**src/rtl/alu_cmd_sequencer.sv**
```systemverilog
// alu_cmd_sequencer: queues ALU operation requests, issues them one at a
// time to a combinational 4-bit ALU and returns tagged 8-bit results.
module alu_cmd_sequencer #(
  parameter int FIFO_DEPTH = 4,
  parameter int TAG_W      = 4
) (
  input  logic             clk,
  input  logic             rst,
  input  logic             cmd_valid,
  output logic             cmd_ready,
  input  logic [3:0]       cmd_a,
  input  logic [3:0]       cmd_b,
  input  logic [2:0]       cmd_code,
  input  logic             cmd_chain,
  input  logic [TAG_W-1:0] cmd_tag,
  output logic [3:0]       alu_a,
  output logic [3:0]       alu_b,
  output logic [2:0]       alu_code,
  output logic             alu_en,
  input  logic [7:0]       alu_result,
  output logic             res_valid,
  input  logic             res_ready,
  output logic [7:0]       res_data,
  output logic [2:0]       res_code,
  output logic [TAG_W-1:0] res_tag,
  output logic             busy,
  output logic [7:0]       op_count
);

  localparam int AW = (FIFO_DEPTH > 1) ? $clog2(FIFO_DEPTH) : 1;
  localparam int CW = AW + 1;

  typedef enum logic [1:0] {
    IDLE,
    ISSUE,
    HOLD
  } state_t;

  typedef struct packed {
    logic [3:0]       a;
    logic [3:0]       b;
    logic [2:0]       code;
    logic             chain;
    logic [TAG_W-1:0] tag;
  } cmd_t;

  cmd_t             mem [FIFO_DEPTH];
  cmd_t             head;
  logic [AW-1:0]    wr_ptr;
  logic [AW-1:0]    rd_ptr;
  logic [CW-1:0]    count;
  logic             full;
  logic             empty;
  logic             push;
  logic             pop;
  logic             capture;
  logic             release_res;
  logic [3:0]       last_nib;
  logic [TAG_W-1:0] iss_tag;
  state_t           state;
  state_t           state_nx;

  // Full is decoded from the registered count, so a same-cycle pop
  // never opens a slot for a push.
  assign full      = (count == CW'(FIFO_DEPTH));
  assign empty     = (count == '0);
  assign cmd_ready = !full && !rst;
  assign push      = cmd_valid && cmd_ready;
  assign head      = mem[rd_ptr];
  assign busy      = (state != IDLE) || !empty;

  // Command storage; contents need no reset, the count guards them.
  always_ff @(posedge clk) begin
    if (push) begin
      mem[wr_ptr] <= '{a: cmd_a, b: cmd_b, code: cmd_code,
                       chain: cmd_chain, tag: cmd_tag};
    end
  end

  // FIFO pointers and occupancy.
  always_ff @(posedge clk or posedge rst) begin
    if (rst) begin
      wr_ptr <= '0;
      rd_ptr <= '0;
      count  <= '0;
    end else begin
      if (push) wr_ptr <= wr_ptr + AW'(1);
      if (pop)  rd_ptr <= rd_ptr + AW'(1);
      unique case ({push, pop})
        2'b10:   count <= count + CW'(1);
        2'b01:   count <= count - CW'(1);
        default: count <= count;
      endcase
    end
  end

  // State register.
  always_ff @(posedge clk or posedge rst) begin
    if (rst) state <= IDLE;
    else     state <= state_nx;
  end

  // Next-state: ISSUE is always one cycle, HOLD waits for the consumer.
  always_comb begin
    state_nx = state;
    case (state)
      IDLE:    if (!empty) state_nx = ISSUE;
      ISSUE:   state_nx = HOLD;
      HOLD: begin
        if (res_ready) state_nx = empty ? IDLE : ISSUE;
      end
      default: state_nx = IDLE;
    endcase
  end

  // Per-state strobes: pop a command, capture the ALU, retire a result.
  always_comb begin
    pop         = 1'b0;
    capture     = 1'b0;
    release_res = 1'b0;
    case (state)
      IDLE:  pop = !empty;
      ISSUE: capture = 1'b1;
      HOLD: begin
        release_res = res_ready;
        pop         = res_ready && !empty;
      end
      default: ;
    endcase
  end

  // ALU drive and result capture; alu_result is only sampled in ISSUE.
  always_ff @(posedge clk or posedge rst) begin
    if (rst) begin
      alu_a     <= '0;
      alu_b     <= '0;
      alu_code  <= '0;
      alu_en    <= 1'b0;
      iss_tag   <= '0;
      last_nib  <= '0;
      res_valid <= 1'b0;
      res_data  <= '0;
      res_code  <= '0;
      res_tag   <= '0;
      op_count  <= '0;
    end else begin
      if (release_res) res_valid <= 1'b0;
      if (pop) begin
        alu_a    <= head.chain ? last_nib : head.a;
        alu_b    <= head.b;
        alu_code <= head.code;
        alu_en   <= 1'b1;
        iss_tag  <= head.tag;
      end
      if (capture) begin
        res_data  <= alu_result;
        last_nib  <= alu_result[3:0];
        res_code  <= alu_code;
        res_tag   <= iss_tag;
        res_valid <= 1'b1;
        op_count  <= op_count + 8'd1;
        alu_en    <= 1'b0;
      end
    end
  end

endmodule

```
**config.mk**
```make
export PLATFORM = ihp-sg13g2
export DESIGN_NAME = alu_cmd_sequencer
export DESIGN_NICKNAME = d
export VERILOG_FILES = /design/src/rtl/alu_cmd_sequencer.sv
export SDC_FILE = /design/constraint.sdc
export NUM_CORES = 1
export LEC_CHECK = 0
export BUFFER_PORTS_ARGS = -buffer_cell sg13g2_buf_4
export CAP_MARGIN = 10
export CORE_MARGIN = 20
export CORE_UTILIZATION = 45
export DETAILED_ROUTE_END_ITERATION = 12
export PLACE_DENSITY_LB_ADDON = 0.08
export SLEW_MARGIN = 20
export SYNTH_ARGS = -nofsm -noshare
export SYNTH_HDL_FRONTEND = slang
export SYNTH_SLANG_ARGS = --single-unit
```
**constraint.sdc**
```tcl
create_clock -name clk -period 1.4 [get_ports clk]
set_input_delay 0.14 -clock clk [delete_from_list [all_inputs] [get_ports clk]]
set_output_delay 0.14 -clock clk [all_outputs]
set_load 0.02 [all_outputs]
```
==> flow_summary_export.csv, run 1 <==
group,metric,value,unit
cells_and_area,layout-drive-gt1-share,0.242,
power_and_ir_drop,p_leak,539,nW
cts,htree_levels,5,
sta,timing.final.crit_share,0.924,
yosys,ys_ff_latch,113,
floorplanning,die_h,181,um
cells_and_area,instances_no_fill,558,
placement,io_buffers,65,
setup_path,cp-endpoint,"mem[2][11]",
sta,fin_crit,1290,ps
yosys,ys_types,32,
setup_path,r2r_slack,110,ps
power_and_ir_drop,ir_worst_vdd,0.0110,V
detailed_routing,first_pass_iters,4,
global_routing,grt_overflow,0,
floorplanning,dieArea,32800,sq um
global_routing,grt_use_total,0.0684,
cells_and_area,multiInputGateArea,3070,sq um
cells_and_area,fillers,863,
cells_and_area,register_area,5540,sq um
cells_and_area,final_util,0.650,
sta,hold_viol,0,
global_routing,antenna_found_initial,0,
setup_path,crit_chain,"nor2_2 -> a21oi_2 -> nand4_1 -> buf_1 -> mux2_1",
sta,rsz0062_at_grt,"no",
global_routing,grt_first_pass_wirelength,25100,um
placement,gp_congestion,0.551,
yosys,yosysSeqAreaShare,0.617,
sta,worst_pin_slew,409,ps
detailed_routing,ant_nets,0,
floorplanning,ios,66,
detailed_routing,vias_per_cell,5.60,
power_and_ir_drop,p_seq_frac,0.456,
power_and_ir_drop,powerDensity,1270,nW/um^2
yosys,synth_area_per_cell,27.9,sq um
placement,place_area,10400,sq um
cts,clock_sinks,113,
detailed_routing,routed_wirelength,15800,um
cells_and_area,diodes,0,
detailed_routing,drtIter0Drc,190,
outcome,violations,"max-fanout violations",
run,maxCapViolations,0,
detailed_routing,vias,3124,
cells_and_area,fin_nets,573,
floorplanning,tap-cell-count,0,
worst_hold_path,holdCritPathClass,"input port to register",
cts,cts_tree,"built",
cts,clk_pin_slew,20,ps
power_and_ir_drop,clkPwrFrac,0.299,
sta,setup_viol,0,
detailed_routing,wl_per_cell,28.4,um
floorplanning,die_w,181,um
floorplanning,rows,36,
cts,cts_buffers,49,
power_and_ir_drop,netSwitchingPower,0.00343,W
sta,maxSlewViolCount,0,
sta,whs,54.4,ps
setup_path,crit_buf_inv,1,
power_and_ir_drop,pwr-share-comb,0.245,
cts,clockRootBuffer,"buf_8",
global_routing,grt_max_degree,17,
yosys,synth_area,8970,sq um
floorplanning,core_area,19100,sq um
placement,hpwl,11300,um
setup_path,crit_cells,5,
setup_path,cpMaxStageDelayCell,"nand4_1",
yosys,synth_cells,322,
setup_path,worstSetupStartpointType,"register",
detailed_routing,drcViolationCount,0,
power_and_ir_drop,switching_share,0.217,
cells_and_area,syn_to_final_growth,38.7,%
setup_path,end_kind,"register",
global_routing,grt_pass1_vias,3527,
yosys,yosys_warnings,1,
setup_path,rr_worst_depth,5,
outcome,status,"complete, but fails checks",
sta,relSlewSlack,0.837,
setup_path,required,1640,ps
setup_path,crit_type,"register to register",
setup_path,crit_path_max_fanout,7,
sta,fanout_violations,1,
setup_path,slowest_delay,330,ps
sta,timing.fmax,773,MHz
setup_path,cp_data_arrival_time,1530,ps
sta,finalClockSkew,5.57,ps
cts,clk_latency,360,ps
setup_path,setup.worst_path.start,"count[1]",
power_and_ir_drop,p_int,0.0123,W
placement,dp.cells,467,
setup_path,critPathTopFamily,"simple AND/OR/NAND/NOR gates",
setup_path,rr_startpoint,"count[1]",
sta,fin_setup_tns,0,ps
cts,cts_buffer_depth,3,
floorplanning,start_util,0.469,
cells_and_area,final_cell_area,12400,sq um
setup_path,r2r_end,"mem[2][11]",
-- worst register-to-register path, stage by stage, from the launching register on --
cell	delay, ps
dfrbpq_1	250
nor2_2	60
a21oi_2	150
nand4_1	330
buf_1	220
mux2_1	160
-- cell type report --
| type | instances | share of cell area |
|---|---|---|
| sequential | 113 | 0.445 |
| tie | 64 | 0.0373 |
| timing repair buffer | 125 | 0.140 |
| inverter | 7 | 0.00306 |
| multi-input combinational | 185 | 0.247 |
| clock buffer | 49 | 0.121 |
| clock inverter | 15 | 0.00656 |
-- routing by layer --
| layer | up-vias | wire length [um] | global-route usage |
|---|---|---|---|
| Metal5 | - | 0 | 0 |
| Metal4 | 2 | 102 | 0 |
| Metal1 | 1671 | - | - |
| Metal2 | 1419 | 8580 | 0.172 |
| Metal3 | 32 | 7160 | 0.109 |
-- timing repair --
action,CTS,global route
endpoints found under the hold margin,76,0
setup buffers,0,1
hold buffers,26,0
endpoints found under the setup margin,0,9
resized for setup,0,0
-- power by group through the flow --
| stage | sequential, W | combinational [W] | clock, W |
|---|---|---|---|
| global placement | 0.00720 | 0.00380 | 0 |
| CTS | 0.00721 | 0.00391 | 0.00475 |
| finish | 0.00718 | 0.00386 | 0.00472 |
| global route | 0.00733 | 0.00417 | 0.00493 |
| detailed placement | 0.00723 | 0.00384 | 0 |
| floorplan | 0.00726 | 0.00239 | 0 |
-- stage by stage --
stage / total power (W) / setup WS (ps)
floorplan: 0.00966 / 195
CTS: 0.0159 / 60.9
detailed placement: 0.0111 / 97.6
global route: 0.0164 / 2.97
global placement: 0.0110 / 101
finish: 0.0158 / 107
-- cell usage after synthesis --
| master | instances | share of area |
|---|---|---|
| dfrbpq_1 | 113 | 0.62 |
| a21o_1 | 2 | 0.0028 |
| buf_1 | 4 | 0.0032 |
| a22oi_1 | 1 | 0.0012 |
| and4_2 | 1 | 0.0018 |
| o21ai_1 | 4 | 0.0040 |
| xnor2_1 | 10 | 0.016 |
| a21oi_1 | 10 | 0.010 |
| nand4_1 | 6 | 0.0073 |
| nand3b_1 | 2 | 0.0028 |
| a21oi_2 | 1 | 0.0016 |
| nor2b_1 | 6 | 0.0061 |
| nand3_1 | 7 | 0.0071 |
| inv_1 | 7 | 0.0042 |
| buf_2 | 3 | 0.0030 |
| nand2_1 | 6 | 0.0049 |
| tiehi | 1 | 0.00081 |
| a221oi_1 | 2 | 0.0032 |
| and2_1 | 2 | 0.0020 |
| buf_16 | 4 | 0.020 |
| nand2b_1 | 4 | 0.0040 |
| mux2_1 | 90 | 0.18 |
| nor3_2 | 1 | 0.0018 |
| buf_8 | 1 | 0.0026 |
| buf_4 | 4 | 0.0065 |
| nor2b_2 | 1 | 0.0014 |
| mux4_1 | 16 | 0.068 |
| nor2_2 | 1 | 0.0012 |
| and3_1 | 1 | 0.0014 |
| nor2_1 | 7 | 0.0057 |
| xor2_1 | 2 | 0.0032 |
| nor3_1 | 2 | 0.0020 |
-- cells in the final DEF (no fill, tap or decap), types with 7 or more instances in the layout --
cell type | synthesis | routed
xnor2_1 | 10 | 10
a21oi_1 | 10 | 10
buf_1 | 4 | 18
dfrbpq_1 | 113 | 113
buf_4 | 4 | 68
dlygate4sd3_1 | 0 | 26
inv_1 | 7 | 22
tiehi | 1 | 64
mux4_1 | 16 | 16
buf_8 | 1 | 39
mux2_1 | 90 | 90
buf_16 | 4 | 16
nand3_1 | 7 | 7
buf_2 | 3 | 7
nor2_1 | 7 | 7
-- sequential cells by signal (all words and copies together) (netlist names), 2 cells and up --
name,cells
rd_ptr,2
state,2
res_tag,4
wr_ptr,2
res_data,8
alu_a,4
alu_b,4
iss_tag,4
res_code,3
alu_code,3
op_count,8
mem,64
count,3
-- worst min-delay path by stage --
stage                start           to  slack, ps  cells past startpoint
3_5_place_dp   op_count[7]  op_count[7]        280                      1
2_1_floorplan    res_ready    res_valid        220                      1
4_1_cts                rst    wr_ptr[0]         30                      4
5_1_grt                rst    wr_ptr[1]         70                      4
6_report               rst    wr_ptr[0]         50                      4
3_3_place_gp   op_count[7]  op_count[7]        280                      1
-- kinds of logic (layout without fill, tap and decap cells) --
kind of cell / count (synthesis) / after routing / synth area share
AND/OR/NAND/NOR: 47 / 47 / 0.0496
multiplexers: 106 / 106 / 0.250
other: 1 / 64 / 0.000809
flip-flops: 113 / 113 / 0.617
buffers and inverters: 23 / 196 / 0.0399
XOR/XNOR: 12 / 12 / 0.0194
AO/OA/AOI/OAI: 20 / 20 / 0.0231
Power figures use the tool's default switching activity.
==> inputs of run 2 (changes only) <==
Settings changed: CORE_ASPECT_RATIO set to 0.5.
==> run 2 against run 1 <==
  * The run still ends with max-fanout violations unresolved
  * Sequential share of layout area up 0.10 points
  * Worst setup slack gained 1.9 ps
  * Design area fell by 0.23%
  * Hold slack improved by 60 ps
  * Cell count is 0.36% lower
  * Critical path depth stayed put
  * Flip-flop and latch count is the same
  * Sequential power up 0.7%
  * Combinational power fell by 2%
  * Via count shrank 0.45%
  * Critical path type unchanged
==> flow_summary_export.csv, run 2 (synthesis gave the netlist of run 1 again) <==
group,metric,value,unit
global_routing,grt_max_degree,17,
power_and_ir_drop,p_leak,525,nW
cells_and_area,fillers,816,
detailed_routing,wl_metal3,7250,um
sta,worst_pin_slew,386,ps
floorplanning,rows,25,
detailed_routing,wl_per_cell,28.9,um
setup_path,crit_type,"register to register",
detailed_routing,metal4_length,208,um
cts,cts_tree,"built",
cells_and_area,reg_top3,"mem (64), op_count (8), res_data (8)",
sta,fanout_violations,1,
detailed_routing,first_pass_iters,4,
cells_and_area,syn_to_final_growth,38.4,%
cts,htree_levels,5,
detailed_routing,ant_nets,0,
sta,relSlewSlack,0.846,
power_and_ir_drop,p_int,0.0123,W
setup_path,worstSetupStartpointType,"register",
cts,cts_setup_buffers,0,
setup_path,crit_path_max_fanout,7,
cts,cts_buffer_depth,3,
outcome,status,"complete, but fails checks",
sta,timing.final.crit_share,0.922,
cts,cts_resized,0,
cells_and_area,register_area,5540,sq um
detailed_routing,route.layer.metal2.wl,8610,um
cells_and_area,final_util,0.659,
worst_hold_path,holdCritPathClass,"input port to asynchronous set/reset pin",
cells_and_area,layout-drive-gt1-share,0.246,
detailed_routing,routed_wirelength,16100,um
placement,gp_congestion,0.486,
setup_path,required,1640,ps
floorplanning,ios,66,
floorplanning,start_util,0.476,
sta,timing.fmax,775,MHz
cells_and_area,multiInputGateArea,3070,sq um
sta,maxSlewViolCount,0,
cts,clk_latency,360,ps
detailed_routing,dr.max_layer_used,"Metal4",
sta,hold_viol,0,
power_and_ir_drop,ir_worst_vdd,0.0117,V
cts,cts_hold_buf,26,
floorplanning,core_area,18800,sq um
power_and_ir_drop,power,0.0157,W
floorplanning,die_w,240,um
placement,hpwl,11800,um
power_and_ir_drop,clkPwrFrac,0.301,
setup_path,cp_data_arrival_time,1530,ps
floorplanning,tap-cell-count,0,
detailed_routing,drcViolationCount,0,
placement,dp.cells,466,
floorplanning,die_h,140,um
sta,fin_crit,1290,ps
power_and_ir_drop,netSwitchingPower,0.00343,W
global_routing,antenna_found_initial,0,
sta,whs,114,ps
detailed_routing,drtIter0Drc,102,
sta,finalClockSkew,6.81,ps
global_routing,grt_use_total,0.0654,
detailed_routing,vias_per_cell,5.59,
run,maxCapViolations,0,
cells_and_area,largest_register,"mem",
setup_path,end_kind,"register",
cts,cts_buffers,49,
cells_and_area,diodes,0,
cells_and_area,instances_no_fill,556,
floorplanning,dieArea,33500,sq um
power_and_ir_drop,switching_share,0.218,
power_and_ir_drop,pwr-share-comb,0.240,
global_routing,grt_pass1_vias,3487,
power_and_ir_drop,p_seq_frac,0.459,
global_routing,grt_first_pass_wirelength,24900,um
cts,clockRootBuffer,"buf_8",
cells_and_area,fin_nets,571,
placement,io_buffers,65,
global_routing,grt_overflow,0,
cells_and_area,mostFrequentLayoutCells,"dfrbpq_1 (113), mux2_1 (90), buf_4 (70)",
power_and_ir_drop,powerDensity,1270,nW/um^2
sta,setup_viol,0,
detailed_routing,vias,3110,
sta,rsz0062_at_grt,"no",
cts,clock_sinks,113,
cts,clk_pin_slew,20,ps
cells_and_area,final_common_cell,"dfrbpq_1",
outcome,violations,"max-fanout violations",
cells_and_area,largest_reg_flops,64,
sta,fin_setup_tns,0,ps
-- run 2: layer usage --
metal,vias up,GRT usage
Metal5,-,0
Metal4,0,0
Metal3,34,0.111
Metal2,1401,0.155
Metal1,1675,-
-- run 2: worst max-delay path, cell delays in order, from the launching register on --
cell and delay, ps:
dfrbpq_1 250, nor2_2 60, a21oi_2 120, nand4_1 370, buf_4 220, mux2_1 150
-- run 2: worst paths after layout --
kind,start,end,slack (ps),depth (start not counted)
worst min-delay path,rst,state[1],110,2
worst max register to register,count[1],mem[0][13],110,5
worst min register to register,res_valid,res_valid,280,2
max in group asynchronous,rst,alu_code[1],910,4
worst max-delay path,count[1],mem[0][13],110,5
min in group clk,rst,count[2],150,4
-- run 2: power groups by stage --
stage	clock network, W	registers [W]	logic (W)
after floorplan	0	0.00726	0.00239
after global placement	0	0.00724	0.00369
after detailed placement	0	0.00728	0.00375
after CTS	0.00477	0.00726	0.00382
after global routing	0.00494	0.00736	0.00403
final	0.00473	0.00723	0.00377
-- run 2: final cells by class --
type | count | share of cell area
timing repair buffer | 123 | 0.138
multi-input combinational | 185 | 0.247
inverter | 7 | 0.00307
tie | 64 | 0.0374
sequential | 113 | 0.446
clock inverter | 15 | 0.00658
clock buffer | 49 | 0.121
-- run 2: stage by stage --
step / area [sq um] / setup slack, ps
after CTS: 12400 / 103
after floorplan: 9430 / 195
after detailed placement: 10400 / 142
after global placement: 10400 / 173
after global routing: 12400 / 37.0
final: 12400 / 109
==> inputs of run 3 (changes only) <==
Settings changed: CORE_ASPECT_RATIO 0.5 to 0.9.
==> run 3 against run 2 <==
  * The run still ends with max-fanout violations unresolved
  * Hold slack got worse by 46 ps
  * Clock power about the same
  * Largest cell class unchanged
  * Sequential share of layout area rose by 0.32 points
  * Cell count is the same
  * Global-route usage about the same
==> flow_summary_export.csv, run 3 (synthesis gave the netlist of run 1 again) <==
group,metric,value,unit
cells_and_area,largest_reg_flops,64,
setup_path,crit_cells,5,
cells_and_area,fillers,873,
global_routing,grt_first_pass_wirelength,24300,um
detailed_routing,route.layer.metal2.wl,8450,um
detailed_routing,metal4_length,102,um
power_and_ir_drop,ir_worst_vdd,0.0107,V
detailed_routing,first_pass_iters,4,
setup_path,worstSetupStartpointType,"register",
run,maxCapViolations,0,
outcome,status,"complete, but fails checks",
sta,timing.fmax,820,MHz
cts,clk_pin_slew,20,ps
setup_path,crit_type,"register to register",
cts,cts_tree,"built",
floorplanning,die_w,189,um
cells_and_area,multiInputGateArea,3070,sq um
power_and_ir_drop,p_leak,536,nW
cells_and_area,diodes,0,
detailed_routing,wl_metal3,6820,um
setup_path,cp_data_arrival_time,1460,ps
global_routing,grt_max_degree,17,
sta,maxSlewViolCount,0,
cts,cts_resized,0,
global_routing,grt_use_total,0.0651,
sta,worst_pin_slew,269,ps
power_and_ir_drop,powerDensity,1260,nW/um^2
cells_and_area,final_util,0.646,
cts,clock_sinks,113,
setup_path,required,1640,ps
detailed_routing,vias,3082,
sta,finalClockSkew,6.08,ps
setup_path,crit_path_max_fanout,8,
cells_and_area,largest_register,"mem",
cells_and_area,syn_to_final_growth,37.4,%
cells_and_area,final_common_cell,"dfrbpq_1",
cts,htree_levels,5,
sta,setup_viol,0,
cts,cts_buffer_depth,3,
setup_path,end_kind,"register",
outcome,violations,"max-fanout violations",
setup_path,slowest_delay,250,ps
cells_and_area,mostFrequentLayoutCells,"dfrbpq_1 (113), mux2_1 (90), buf_4 (66)",
floorplanning,core_area,19100,sq um
sta,rsz0062_at_grt,"no",
detailed_routing,vias_per_cell,5.54,
cells_and_area,layout-drive-gt1-share,0.237,
cells_and_area,fin_nets,571,
detailed_routing,drcViolationCount,0,
sta,timing.final.crit_share,0.871,
sta,relSlewSlack,0.893,
placement,hpwl,10900,um
detailed_routing,routed_wirelength,15400,um
cts,clk_latency,360,ps
worst_hold_path,holdCritPathClass,"input port to register",
floorplanning,tap-cell-count,0,
worst_hold_path,hold_depth,4,
floorplanning,rows,34,
setup_path,rr_worst_depth,5,
global_routing,grt_pass1_vias,3448,
setup_path,crit_buf_inv,1,
floorplanning,die_h,174,um
detailed_routing,ant_nets,0,
detailed_routing,wl_per_cell,27.6,um
global_routing,grt_overflow,0,
floorplanning,start_util,0.470,
cts,clockRootBuffer,"buf_8",
setup_path,crit_chain,"nor2_2 -> a21oi_2 -> nand4_1 -> buf_2 -> mux2_1",
cells_and_area,register_area,5540,sq um
detailed_routing,drtIter0Drc,141,
sta,whs,67.6,ps
cts,cts_buffers,49,
global_routing,antenna_found_initial,0,
sta,hold_viol,0,
sta,fin_setup_tns,0,ps
placement,gp_congestion,0.500,
sta,fin_crit,1220,ps
sta,fanout_violations,1,
setup_path,critPathTopFamily,"simple AND/OR/NAND/NOR gates",
floorplanning,ios,66,
placement,io_buffers,65,
floorplanning,dieArea,32800,sq um
cells_and_area,reg_top3,"mem (64), op_count (8), res_data (8)",
setup_path,cpMaxStageDelayCell,"dfrbpq_1",
## run 3: where the power goes
part	total (W)	internal, W	switching, W
registers	0.00721	0.00656	0.000650
logic	0.00364	0.00225	0.00139
clock network	0.00473	0.00341	0.00132
total	0.0156	0.0122	0.00335
## run 3: per-stage QoR
stage                     cells  setup WS (ps)  total power (W)  area [sq um]
after floorplan             385            195          0.00966          9430
after global placement      466            221           0.0108         10300
after detailed placement    466            185           0.0109         10300
after CTS                   556            162           0.0157         12300
after global routing        556           60.4           0.0163         12300
final                       556            181           0.0156         12300
## run 3: timing repair
item,in CTS,in global routing
hold endpoints to repair,74,0
hold buffers,26,0
endpoints found under the setup margin,0,0
setup buffers,0,0
## run 3: metal layers
layer	vias to the layer above	track usage	part of all wire
Metal4	0	0	0.0066
Metal5	-	0	0
Metal3	17	0.105	0.44
Metal1	1678	-	-
Metal2	1387	0.162	0.55
## run 3: worst min-delay path: stages
cell and delay [ps]:
buf_4 70, a21oi_2 60, nand2_1 60, xnor2_1 50
## run 3: worst paths after layout
check | startpoint | to | slack [ps]
max | count[1] | mem[1][6] | 180
max in group asynchronous | rst | alu_code[0] | 880
min in group asynchronous | rst | count[0] | 120
max reg2reg | count[1] | mem[1][6] | 180
min | rst | wr_ptr[0] | 70
min reg2reg | op_count[7] | op_count[7] | 280
## run 3: layout make-up
| type | count | area share |
|---|---|---|
| flip-flops and latches | 113 | 0.449 |
| multi-input cells | 185 | 0.249 |
| repair buffers | 123 | 0.132 |
| clock buffers | 49 | 0.122 |
| tie cells | 64 | 0.0377 |
| clock inverters | 15 | 0.00663 |
| inverters | 7 | 0.00309 |
